[config.mk]
export PLATFORM = asap7
export DESIGN_NAME = sha1_block_writer
export DESIGN_NICKNAME = d
export VERILOG_FILES = /design/src/rtl/sha1_block_writer_pkg.sv /design/src/rtl/sha1_block_writer.sv
export SDC_FILE = /design/constraint.sdc
export NUM_CORES = 1
export LEC_CHECK = 0
export BUFFER_PORTS_ARGS = -buffer_cell BUFx3_ASAP7_75t_R
export CAP_MARGIN = 40
export CELL_PAD_IN_SITES_DETAIL_PLACEMENT = 0
export CELL_PAD_IN_SITES_GLOBAL_PLACEMENT = 1
export CORE_MARGIN = 0.5
export CORE_UTILIZATION = 47
export CORNER = WC
export CTS_CLUSTER_DIAMETER = 15
export DETAILED_ROUTE_END_ITERATION = 7
export GPL_ROUTABILITY_DRIVEN = 0
export HOLD_SLACK_MARGIN = 6.0
export PLACE_DENSITY_LB_ADDON = 0.1
export SLEW_MARGIN = 20
export SYNTH_ARGS = -nofsm -noshare
export SYNTH_HDL_FRONTEND = slang
export SYNTH_SLANG_ARGS = --single-unit
[constraint.sdc]
# times in ps, capacitances in fF
create_clock -name clk_i -period 1280 [get_ports clk_i]
set_clock_uncertainty 5 [all_clocks]
set_input_delay 256 -clock clk_i [delete_from_list [all_inputs] [get_ports clk_i]]
set_output_delay 256 -clock clk_i [all_outputs]
set_load 2 [all_outputs]
[src/rtl/sha1_block_writer_pkg.sv]
// Shared widths and FSM state encoding for the sha1 block writer.
package sha_pkg;

    localparam int unsigned BlockWidth  = 512;
    localparam int unsigned DigestWidth = 160;

    typedef enum logic [2:0] {
        IDLE,
        REQ,
        RSP,
        START,
        WAIT,
        OUT
    } state_t;

endpackage

[src/rtl/sha1_block_writer.sv]
// Bus initiator: writes one 512-bit block into the sha1 registers word by word,
// starts the hash, then forwards the returned digest on a valid/ready port.
module sha1_block_writer
    import sha_pkg::*;
#(
    parameter int unsigned          DataWidth = 64,
    parameter int unsigned          AddrWidth = 32,
    parameter int unsigned          DataBytes = DataWidth >> 3,
    parameter int unsigned          ByteAlign = 1,
    parameter logic [AddrWidth-1:0] BaseAddr  = '0
) (
    input  logic                   clk_i,
    input  logic                   rst_ni,
    input  logic                   blk_valid_i,
    output logic                   blk_ready_o,
    input  logic [BlockWidth-1:0]  blk_data_i,
    output logic [DataWidth-1:0]   m_reqdata_o,
    output logic [AddrWidth-1:0]   m_reqaddr_o,
    output logic                   m_reqvalid_o,
    output logic                   m_reqwrite_o,
    input  logic                   m_reqready_i,
    output logic [DataBytes-1:0]   m_reqstrobe_o,
    output logic                   m_rspready_o,
    input  logic                   m_rspvalid_i,
    input  logic [DataWidth-1:0]   m_rspdata_i,
    input  logic                   m_rsperror_i,
    output logic                   sha_process_o,
    output logic                   sha_digestack_o,
    input  logic [DigestWidth-1:0] sha_digest_i,
    input  logic                   sha_digestvalid_i,
    output logic                   dig_valid_o,
    input  logic                   dig_ready_i,
    output logic [DigestWidth-1:0] dig_data_o,
    output logic                   err_o
);

    localparam int unsigned NumWords = BlockWidth / DataWidth;
    localparam int unsigned CntW     = (NumWords > 1) ? $clog2(NumWords) : 1;
    localparam logic [CntW-1:0] LastCnt = CntW'(NumWords - 1);
    localparam logic [AddrWidth-1:0] Stride =
        (ByteAlign != 0) ? AddrWidth'(DataBytes) : AddrWidth'(1);

    state_t                  state;
    logic [CntW-1:0]         cnt;
    logic [BlockWidth-1:0]   blk_q;
    logic [CntW-1:0]         next_cnt;
    logic [DataWidth-1:0]    next_word;
    logic [AddrWidth-1:0]    next_addr;
    logic                    unused_rspdata;

    assign unused_rspdata = ^m_rspdata_i;

    always_comb begin
        next_cnt  = cnt + CntW'(1);
        next_word = blk_q[int'(next_cnt) * DataWidth +: DataWidth];
        next_addr = BaseAddr + AddrWidth'(next_cnt) * Stride;
    end

    // Acknowledge must coincide with the digest-valid cycle, so it is decoded
    // from the registered state rather than registered itself.
    assign sha_digestack_o = (state == WAIT) && sha_digestvalid_i;

    always_ff @(posedge clk_i or negedge rst_ni) begin
        if (!rst_ni) begin
            state         <= IDLE;
            cnt           <= '0;
            blk_q         <= '0;
            blk_ready_o   <= 1'b0;
            m_reqdata_o   <= '0;
            m_reqaddr_o   <= '0;
            m_reqvalid_o  <= 1'b0;
            m_reqwrite_o  <= 1'b0;
            m_reqstrobe_o <= '0;
            m_rspready_o  <= 1'b0;
            sha_process_o <= 1'b0;
            dig_valid_o   <= 1'b0;
            dig_data_o    <= '0;
            err_o         <= 1'b0;
        end else begin
            err_o         <= 1'b0;
            sha_process_o <= 1'b0;
            unique case (state)
                IDLE: begin
                    if (blk_ready_o && blk_valid_i) begin
                        blk_q         <= blk_data_i;
                        cnt           <= '0;
                        blk_ready_o   <= 1'b0;
                        m_reqdata_o   <= blk_data_i[DataWidth-1:0];
                        m_reqaddr_o   <= BaseAddr;
                        m_reqvalid_o  <= 1'b1;
                        m_reqwrite_o  <= 1'b1;
                        m_reqstrobe_o <= '1;
                        state         <= REQ;
                    end else begin
                        blk_ready_o <= 1'b1;
                    end
                end
                REQ: begin
                    if (m_reqready_i) begin
                        m_reqvalid_o  <= 1'b0;
                        m_reqwrite_o  <= 1'b0;
                        m_reqstrobe_o <= '0;
                        m_rspready_o  <= 1'b1;
                        state         <= RSP;
                    end
                end
                RSP: begin
                    if (m_rspvalid_i) begin
                        m_rspready_o <= 1'b0;
                        if (m_rsperror_i) begin
                            err_o       <= 1'b1;
                            blk_ready_o <= 1'b1;
                            state       <= IDLE;
                        end else if (cnt == LastCnt) begin
                            sha_process_o <= 1'b1;
                            state         <= START;
                        end else begin
                            cnt           <= next_cnt;
                            m_reqdata_o   <= next_word;
                            m_reqaddr_o   <= next_addr;
                            m_reqvalid_o  <= 1'b1;
                            m_reqwrite_o  <= 1'b1;
                            m_reqstrobe_o <= '1;
                            state         <= REQ;
                        end
                    end
                end
                START: state <= WAIT;
                WAIT: begin
                    if (sha_digestvalid_i) begin
                        dig_data_o  <= sha_digest_i;
                        dig_valid_o <= 1'b1;
                        state       <= OUT;
                    end
                end
                OUT: begin
                    if (dig_ready_i) begin
                        dig_valid_o <= 1'b0;
                        blk_ready_o <= 1'b1;
                        state       <= IDLE;
                    end
                end
                default: state <= IDLE;
            endcase
        end
    end

endmodule

After elaboration in Yosys (flattened, before gate mapping). Cells that the tools add are included.

Word-level logic and storage cells: 98. Input bits: 744. Flip-flop bits (word level): 788. Output and inout bits: 272.

Shifts and indexed selects: 1. Multiplexer cells: 53. Equality and inequality tests: 14. Reductions and logical operators: 16. Add/sub/neg operators: 1.

Operators by type and width (count): $shiftx 512x10->64 (1); $mux 64 (4); $mux 32 (4); $pmux 64 s2 (1); $pmux 32 s2 (1); $mux 8 (5); $mux 3 (9); $pmux 8 s3 (1); $mux 1 (20); $pmux 3 s6 (1); $ne 2x2->1 const B (8); $reduce_and 5->1 (2); $eq 3x3->1 const B (3); $eq 3x2->1 const B (2); $pmux 1 s3 (2); $pmux 3 s2 (1); $reduce_and 3->1 (2); $reduce_and 6->1 (1); $reduce_bool 2->1 (3); $reduce_bool 3->1 (2); $mux 2 (2); $pmux 1 s2 (2); $reduce_and 2->1 (2); $reduce_and 4->1 (1); 4 further kinds (5).

Logic depth before layout (Yosys ltp). Gate-level depths: netlist of run 1.

Word-level depth: 6. Gate-level depth with buffers: 9. Mapped depth without buffers: 5.

Least setup slack after synthesis of run 1. No wires, ideal clock.

Kind: in2out. From: input port sha_digestvalid_i. To: output port sha_digestack_o. Path buffers: 3. Data required time: 1019.0 ps. Slack: 616.5 ps. Arrival: 402.5 ps. Stages: 4. Cell sequence: AND3x1 BUFx3 BUFx3 BUFx3.

Longest elaborated chain between the ends: 1.

Ends and longest elaborated chain: start: declaration (RTL line sha1_block_writer.sv:30) `input logic sha_digestvalid_i,`; $logic_and 1x1->1 (RTL line sha1_block_writer.sv:61) `assign sha_digestack_o = (state == WAIT) && sha_digestvalid_i;`; end: declaration (RTL line sha1_block_writer.sv:28) `output logic sha_digestack_o,`.

No other way between the ends.

==> metrics.csv, run 1 <==
metric,value,unit
synth_most_common_cell,AO21x1,
io_buffers,922,
endpoint_kind,flop,
wl,13980,um
fin_ws,471.6,ps
synth-simple-area-share,16.65,%
fin_crit,808.4,ps
grtUsageTotal,13.61,%
cts_setup_buffers,0,
rsz0062_at_grt,no,
syn_avg_cell_area,0.1472,um^2
cts_resized,0,
routed_via_density,7.006,
cts.sinks,748,
place_inst,5404,
cts_buffers,45,
synth.distinct_cells,30,
slowest_delay,138,ps
drv_slew,0,
core,0.001139,mm^2
crit_fanout,81,
ff2ff_setup_slack,472,ps
layoutNonFillerInstCount,5500,
setup_violations,0,
crit_arrival,909,ps
grt_overflow,0,
synth_compound_area_share,22.27,%
grt_max_degree,101,
critPathLaunchType,flop,
critical-path-top-delay-family,buffers and inverters,
crit_path_top_delay_cell,BUFx3,
synthAdderAreaFrac,0,%
max-clock-path-buffers,3,
n_antenna_cell,0,
netlist_instances,3654,
worst_slew_pin_slew,297.4,ps
leakagePower,6400,nW
design_area,662.9,um^2
finalHoldViolations,0,
drc,0,
fp.dieW,34.82,um
hold_ws,96.00,ps
ant_nets,0,
synthToLayoutAreaGrowth,23.28,%
synthTopCellsByArea,"DFFASRHQNx1, AO21x1, NOR2x1, NAND2x1, INVx1",
syn_area,537.7,um^2
synth_comb_area_leader,compound AO/OA/AOI/OAI gates,
finalCritPeriodShare,63.16,%
synth_ff_type,DFFASRHQNx1,
yosysWarnings,1,
synth_seq_cells,748,
crit_chain,BUFx5 -> INVx5 -> AO21x1 -> AND3x2 -> BUFx3 -> AO222x2 -> OA21x2,
wl_m2,4946,um
hold_path.class,flop to flop,
worst-path-buf-inv,3,
cts-root-buf,BUFx8,
tritoncts,done,
hpwl,9844,um
grt_pass1_vias,34620,
dr_wl_m3,5722,um
core.rowCount,125,
wire_per_inst,2.541,um
layout-drive-gt1-share,28.28,%
synth.largest_area_cell,DFFASRHQNx1,
netlist.area_leader.share,52.73,%
drtPass1Iterations,4,
path_clk_slew,22,ps
htreeDepth,2,
power.density,4127,mW/mm^2
place_ws,452.2,ps
ctsHoldBuffers,0,
routed-via-count,38530,
ioPinCount,1016,
clkLatencyLatePin,147,ps
tns,0,ps
synth-xor-area-share,0,%
crit_type,flop to flop,
peakVddDrop,1447,uV
initial_core_util,47.21,%
crit_required,1381,ps
slew_headroom,7.050,%
status,completed,
dpl_cell_area,638.7,um^2
synthArstFlopShare,100.0,%
fin_nets,5898,
drtIter0Drc,1067,
die_h,34.82,um
synth_common_cells,"AO21x1, DFFASRHQNx1, NOR2x1",
max_freq,1237,MHz
routed.top_layer,M6,
cap_violations,0,
ys_seq_area_share,52.73,%
floorplan.die_area,0.001213,mm^2
dr_wl_m4,2157,um
grt_first_pass_wirelength,20520,um
-- registers in the layout (all words and copies together) (netlist names) --
name,cells
dig_data_o,160
blk_ready_o,1
m_reqaddr_o,3
m_rspready_o,1
sha_process_o,1
err_o,1
blk_q,512
m_reqstrobe_o,1
m_reqdata_o,64
dig_valid_o,1
state,3
-- logic make-up (layout without fill, tap and decap cells) --
family / count (synthesis) / in the layout
compound gates: 1206 / 1206
buf+inv: 678 / 1436
flops: 748 / 748
other cells: 2 / 777
simple gates: 1020 / 1020
-- where the power goes --
group | switching, mW | internal (mW)
registers | 0.203 | 0.943
logic | 0.528 | 0.635
clock network | 0.191 | 0.230
-- final cells by class --
type                            instances  area (um^2)
Fill cell                            6300        476.1
Sequential cell                       748        283.6
Multi-Input combinational cell       2226        209.3
Timing Repair Buffer                  988        91.74
Tie cell                              777        33.99
Clock buffer                           71        17.90
Inverter                              368        16.32
Tap cell                              313        9.127
Clock inverter                          9        1.021
-- metal layers --
| layer | track usage, % | vias to the layer above |
|---|---|---|
| M7 | 0 | - |
| M6 | 0 | 0 |
| M5 | 6.769 | 8 |
| M4 | 7.548 | 656 |
| M3 | 22.69 | 2827 |
| M2 | 31.58 | 20950 |
| M1 | - | 14090 |
-- cell usage in the layout (no fill, tap or decap), types with 6 or more instances in the layout --
master / count
INVx1: 365
AO222x2: 64
BUFx16f: 50
NAND2x1: 197
OA21x2: 67
BUFx6f: 12
BUFx2: 10
BUFx10: 9
OA211x2: 129
AOI21x1: 6
BUFx3: 934
AO21x1: 812
DFFASRHQNx1: 748
TIEHIx1: 748
BUFx5: 21
OR2x2: 129
NOR2x1: 675
BUFx8: 16
OAI21x1: 127
TIELOx1: 29
-- tightest hold or removal path, delay by kind of cell (launching register included) --
family	cells	cell delay [ps]
flip-flops	1	77
AND/OR/NAND/NOR	1	18
buffers and inverters	1	17
AO/OA/AOI/OAI	1	12
-- stage by stage --
| stage | power (mW) | util, % |
|---|---|---|
| 6_report | 2.736 | 58.20 |
| 5_1_grt | 2.836 | 58.20 |
| 4_1_cts | 2.727 | 57.73 |
| 3_5_place_dp | 2.303 | 56.07 |
| 3_3_place_gp | 2.293 | 56.07 |
| 2_1_floorplan | 2.052 | - |
-- worst paths after layout --
check / endpoint / startpoint / cells after the start
max in group asynchronous: blk_q[281] / rst_ni / 3
setup reg to reg: m_reqdata_o[7] / m_reqaddr_o[3] / 7
hold reg to reg: blk_q[233] / blk_q[233] / 3
min in group asynchronous: blk_q[248] / rst_ni / 1
setup / recovery: m_reqdata_o[7] / m_reqaddr_o[3] / 7
hold / removal: blk_q[233] / blk_q[233] / 3
No activity file was read; power rests on OpenSTA's default activity.
==> run 2, diff against run 1 <==
CORE_UTILIZATION = 39   (was 47)
clock period = 654 ps   (was 1280 ps; I/O delays follow)
==> run 2 against run 1 <==
- via count up 9.5%
- sequential power up 95%
- register-to-register slack lost 420 ps
- sequential share of layout area fell by 3.1 points
- non-clock buffer count increased by 715
- power is 99% higher
==> metrics.csv, run 2 (same netlist as run 1, synthesis figures left out) <==
metric,value,unit,change
leakagePower,7043,nW,was 6400 nW
clkLatencyLatePin,149,ps,was 147 ps
worst-path-buf-inv,2,,was 3
top_register,blk_q,,unchanged
layout-drive-gt1-share,36.98,%,was 28.28%
grtUsageTotal,12.15,%,was 13.61%
max_freq,1635,MHz,
peakVddDrop,2805,uV,was 1447 uV
finalCritPeriodShare,93.54,%,
grt_pass1_vias,37360,,was 34620
slowest_delay,147,ps,was 138 ps
rsz0062_at_grt,no,,unchanged
drtIter0Drc,1129,,was 1067
crit_required,518,ps,was 1381 ps
n_antenna_cell,0,,unchanged
hpwl,10680,um,was 9844 um
routed-via-count,42200,,was 38530
top_regs,"blk_q: 512 flops, dig_data_o: 160 flops, m_reqdata_o: 64 flops",,unchanged
fin_nets,6614,,was 5898
grt_overflow,0,,unchanged
p_sw_share,33.80,%,was 33.68%
io_buffers,922,,unchanged
routed_via_density,6.756,,was 7.006
core,0.001370,mm^2,was 0.001139 mm^2
layout_common_cells,"BUFx3, AO21x1, DFFASRHQNx1, TIEHIx1, BUFx2",,"was BUFx3, AO21x1, DFFASRHQNx1, TIEHIx1, NOR2x1"
htreeDepth,2,,unchanged
grt_first_pass_wirelength,22030,um,was 20520 um
initial_core_util,39.24,%,was 47.21%
crit_type,flop to output port,,was flop to flop
crit_path_top_delay_cell,DFFASRHQNx1,,was BUFx3
floorplan.die_area,0.001454,mm^2,was 0.001213 mm^2
wl,15110,um,was 13980 um
drv_slew,0,,unchanged
ioPinCount,1016,,unchanged
grt_max_degree,83,,was 101
mostFrequentLayoutCell,BUFx3,,unchanged
critPathLaunchType,flop,,unchanged
clock_power_share,15.6,%,was 15.4%
ant_nets,0,,unchanged
critical-path-top-delay-family,buffers and inverters,,unchanged
crit_arrival,476,ps,was 909 ps
cts.sinks,748,,unchanged
tritoncts,done,,unchanged
worst_slew_pin_slew,225.9,ps,was 297.4 ps
crit_fanout,72,,was 81
max-clock-path-buffers,3,,unchanged
p_switching,1.837,mW,was 0.9213 mW
drc,0,,unchanged
place_ws,78.69,ps,was 452.2 ps
crit_chain,INVx11 -> BUFx3,,was BUFx5 -> INVx5 -> AO21x1 -> AND3x2 -> BUFx3 -> AO222x2 -> OA21x2
synthToLayoutAreaGrowth,32.93,%,was 23.28%
core.rowCount,137,,was 125
fp.dieW,38.13,um,was 34.82 um
pwr-share-seq,41.3,%,was 41.9%
path_clk_slew,23,ps,was 22 ps
wire_per_inst,2.420,um,was 2.541 um
finalHoldViolations,0,,unchanged
cts-root-buf,BUFx8,,unchanged
fin_util,52.17,%,was 58.20%
nFillCells,7466,,was 6300
drtPass1Iterations,4,,unchanged
comb_power_share,43.1,%,was 42.7%
cts_buffers,46,,was 45
cap_violations,0,,unchanged
slew_headroom,29.42,%,was 7.050%
fin_ws,42.24,ps,was 471.6 ps
largest_reg_flops,512,,unchanged
status,completed,,unchanged
die_h,38.13,um,was 34.82 um
fin_crit,611.8,ps,
power.density,7602,mW/mm^2,was 4127 mW/mm^2
internal-power,3.590,mW,was 1.808 mW
tns,0,ps,unchanged
hold_path.class,input port to flop,,was flop to flop
endpoint_kind,output port,,was flop
setup_violations,0,,unchanged
[run 2: metal layers]
layer / up-vias / track usage, % / wire length, um / share of wire, %
M1: 15520 / - / - / -
M2: 23260 / 30.45 / 5890 / 39
M3: 2752 / 22.24 / 6657 / 44
M4: 656 / 3.946 / 1771 / 12
M5: 12 / 3.816 / 794 / 5.3
M6: 0 / 0 / 1 / 0.0066
M7: - / 0 / 0 / 0
[run 2: worst paths after layout]
| path | startpoint | endpoint | slack (ps) | cells past startpoint |
|---|---|---|---|---|
| setup / recovery | m_reqaddr_o[4] | m_reqaddr_o[4] | 42 | 2 |
| hold / removal | dig_ready_i | dig_valid_o | 24 | 3 |
| setup reg to reg | m_reqaddr_o[4] | m_reqdata_o[53] | 55 | 6 |
| hold reg to reg | blk_q[233] | blk_q[233] | 97 | 3 |
| max in group asynchronous | rst_ni | blk_q[119] | 365 | 5 |
| min in group asynchronous | rst_ni | dig_data_o[145] | 34 | 3 |
[run 2: power by group through the flow]
stage	logic, mW	clock network, mW	registers [mW]
after global routing	2.47	0.895	2.28
final	2.34	0.850	2.24
after detailed placement	2.26	0	2.26
after global placement	2.26	0	2.26
after floorplan	1.80	0	2.21
after CTS	2.34	0.863	2.24
[run 2: stage by stage]
step	hold slack (ps)	std cells	power (mW)	instance area, um^2
floorplan	93.56	4429	4.012	571.6
global placement	96.45	5482	4.515	644.7
detailed placement	96.65	5482	4.526	644.7
CTS	11.07	6239	5.445	713.2
global route	7.724	6246	5.637	714.8
finish	24.11	6246	5.434	714.8
[run 2: final cells by class]
cell class	count	area [um^2]	share of cell area (%)
inverters	368	16.32	2.282
repair buffers	1703	142.4	19.92
clock buffers	77	18.92	2.648
well taps	343	10.00	1.399
multi-input cells	2226	209.3	29.28
flip-flops and latches	748	283.6	39.67
clock inverters	4	0.3353	0.04691
tie cells	777	33.99	4.755
[run 2: what timing repair did]
| item | in CTS | in global routing |
|---|---|---|
| gates resized for setup | 0 | 0 |
| hold endpoints to repair | 720 | 0 |
| endpoints found under the setup margin | 2 | 1 |
| hold buffers | 676 | 0 |
| setup buffers | 1 | 3 |
[run 2: worst reg2reg max path, delay by kind of cell, from the launching register on]
kind,cells,stage delay (ps)
AOI/OAI and AO/OA,3,162
DFF,1,147
buffers and inverters,2,158
and+or+nand+nor,1,90
==> run 3, diff against run 2 <==
--- a/config.mk
+++ b/config.mk
@@ -12,3 +12,3 @@
 export CORE_MARGIN = 0.5
-export CORE_UTILIZATION = 39
+export CORE_UTILIZATION = 44
 export CORNER = WC
==> constraint.sdc (replaced) <==
# times in ps, capacitances in fF
create_clock -name clk_i -period 600 [get_ports clk_i]
set_clock_uncertainty 5 [all_clocks]
set_input_delay 120 -clock clk_i [delete_from_list [all_inputs] [get_ports clk_i]]
set_output_delay 120 -clock clk_i [all_outputs]
set_load 1 [all_outputs]
==> run 3 against run 2 <==
- cell area is 0.33% higher
- via count is 0.70% higher
- clock power is 7.4% higher
- register-to-register slack worse by 14 ps
- power is 7.4% higher
- global-route usage is 1.2 points higher
- hold slack worse by 4.4 ps
- sequential share of layout area is 0.13 points lower
- die area is 11% lower
- combinational power is 6% higher
- clock-buffer cell count is 6 lower
- utilization is 6.9 points higher
==> metrics.csv, run 3 (same netlist as run 1, synthesis figures left out) <==
metric,value,unit,change
hpwl,10330,um,was 10680 um
slew_headroom,25.97,%,was 29.42%
crit_chain,INVx5 -> BUFx8 -> BUFx3,,was INVx11 -> BUFx3
setup_violations,0,,unchanged
grt_overflow,0,,unchanged
fin_crit,578.0,ps,
fin_nets,6656,,was 6614
top_register,blk_q,,unchanged
grt_pass1_vias,38340,,was 37360
crit_path_top_delay_cell,DFFASRHQNx1,,unchanged
finalHoldViolations,0,,unchanged
mostFrequentLayoutCell,BUFx3,,unchanged
layout-drive-gt1-share,37.46,%,was 36.98%
ioPinCount,1016,,unchanged
cts-root-buf,BUFx8,,unchanged
clkLatencyLatePin,148,ps,was 149 ps
wl,14710,um,was 15110 um
routed-via-count,42500,,was 42200
regArea,283.6,um^2,unchanged
crit_type,flop to output port,,unchanged
grt_max_degree,90,,was 83
peakVddDrop,2724,uV,was 2805 uV
slowest_delay,123,ps,was 147 ps
wire_per_inst,2.346,um,was 2.420 um
die_h,35.96,um,was 38.13 um
top_regs,"blk_q: 512 flops, dig_data_o: 160 flops, m_reqdata_o: 64 flops",,unchanged
io_buffers,922,,unchanged
place_ws,55.96,ps,was 78.69 ps
cap_violations,0,,unchanged
drtPass1Iterations,4,,unchanged
layoutNonFillerInstCount,6270,,was 6246
cts.sinks,748,,unchanged
routed_via_density,6.778,,was 6.756
drtIter0Drc,1153,,was 1129
floorplan.die_area,0.001293,mm^2,was 0.001454 mm^2
crit_fanout,89,,was 72
initial_core_util,44.26,%,was 39.24%
drv_slew,0,,unchanged
htreeDepth,2,,unchanged
grtUsageTotal,13.37,%,was 12.15%
n_antenna_cell,0,,unchanged
core.rowCount,129,,was 137
multiInputGateArea,209.5,um^2,was 209.3 um^2
grt_first_pass_wirelength,21970,um,was 22030 um
status,completed,,unchanged
tns,0,ps,unchanged
power.density,8141,mW/mm^2,was 7602 mW/mm^2
hold_path.class,input port to flop,,unchanged
critPathLaunchType,flop,,unchanged
leakagePower,7096,nW,was 7043 nW
worst-path-buf-inv,3,,was 2
largest_reg_flops,512,,unchanged
synthToLayoutAreaGrowth,33.36,%,was 32.93%
nFillCells,6710,,was 7466
endpoint_kind,output port,,unchanged
tritoncts,done,,unchanged
ant_nets,0,,unchanged
critical-path-top-delay-family,buffers and inverters,,unchanged
worst_slew_pin_slew,236.9,ps,was 225.9 ps
fp.dieW,35.96,um,was 38.13 um
place_inst,5466,,was 5482
crit_arrival,453,ps,was 476 ps
crit_required,475,ps,was 518 ps
fin_ws,22.03,ps,was 42.24 ps
finalCritPeriodShare,96.33,%,
layout_common_cells,"BUFx3, AO21x1, BUFx2, DFFASRHQNx1, TIEHIx1",,"was BUFx3, AO21x1, DFFASRHQNx1, TIEHIx1, BUFx2"
rsz0062_at_grt,no,,unchanged
max_freq,1730,MHz,
drc,0,,unchanged
cts_buffers,45,,was 46
core,0.001215,mm^2,was 0.001370 mm^2
max-clock-path-buffers,3,,unchanged
path_clk_slew,27,ps,was 23 ps
run 3: cell count changes in the layout (fill, tap and decap cells not counted), sizes merged:
cell and change:
BUF +37, INV +7
run 3: routing by layer:
metal | up-vias | global-route usage, % | routed length [um]
M4 | 669 | 4.792 | 1900
M1 | 15610 | - | -
M6 | 0 | 0 | 6
M3 | 3000 | 24.34 | 6492
M5 | 10 | 4.298 | 782
M7 | - | 0 | 0
M2 | 23210 | 33.15 | 5528
run 3: cell type report:
type	count	area share, %
clock inverters	11	0.1281
inverters	368	2.275
flip-flops and latches	748	39.54
multi-input cells	2226	29.21
well taps	323	1.313
clock buffers	71	2.513
repair buffers	1746	20.29
tie cells	777	4.739
run 3: worst paths after layout:
path	from	to	slack, ps	cells past startpoint
max	m_reqaddr_o[3]	m_reqaddr_o[3]	22	3
min reg2reg	blk_q[233]	blk_q[233]	97	3
max reg2reg	m_reqaddr_o[4]	m_reqdata_o[42]	41	8
max in group asynchronous	rst_ni	blk_q[167]	397	4
min	blk_data_i[73]	blk_q[73]	20	3
min in group asynchronous	rst_ni	blk_q[236]	22	3
run 3: worst min-delay path: stages:
cell and delay, ps:
BUFx2 24, BUFx3 25, AO21x1 30
run 3: through the flow:
step | area [um^2] | hold WS (ps) | util, % | total power, mW
global placement | 644.0 | 97.40 | 53.00 | 4.832
detailed placement | 644.2 | 97.47 | 53.02 | 4.853
CTS | 712.8 | 6.096 | 58.67 | 5.837
global route | 717.1 | 6.018 | 59.02 | 6.056
finish | 717.1 | 19.74 | 59.02 | 5.838
floorplan | 571.6 | 86.75 | - | 4.298
run 3: what timing repair did:
action                     CTS  global route
setup endpoints to repair    3             2
setup buffers                0             6
pin swaps                    1             0
hold endpoints to repair   719            35
hold buffers               678            35
run 3: power breakdown:
part           internal (mW)  switching, mW  leakage (nW)
clock                  0.496          0.417           398
sequential              2.01          0.429          1780
combinational           1.39           1.09          4920
total                   3.90           1.93          7100
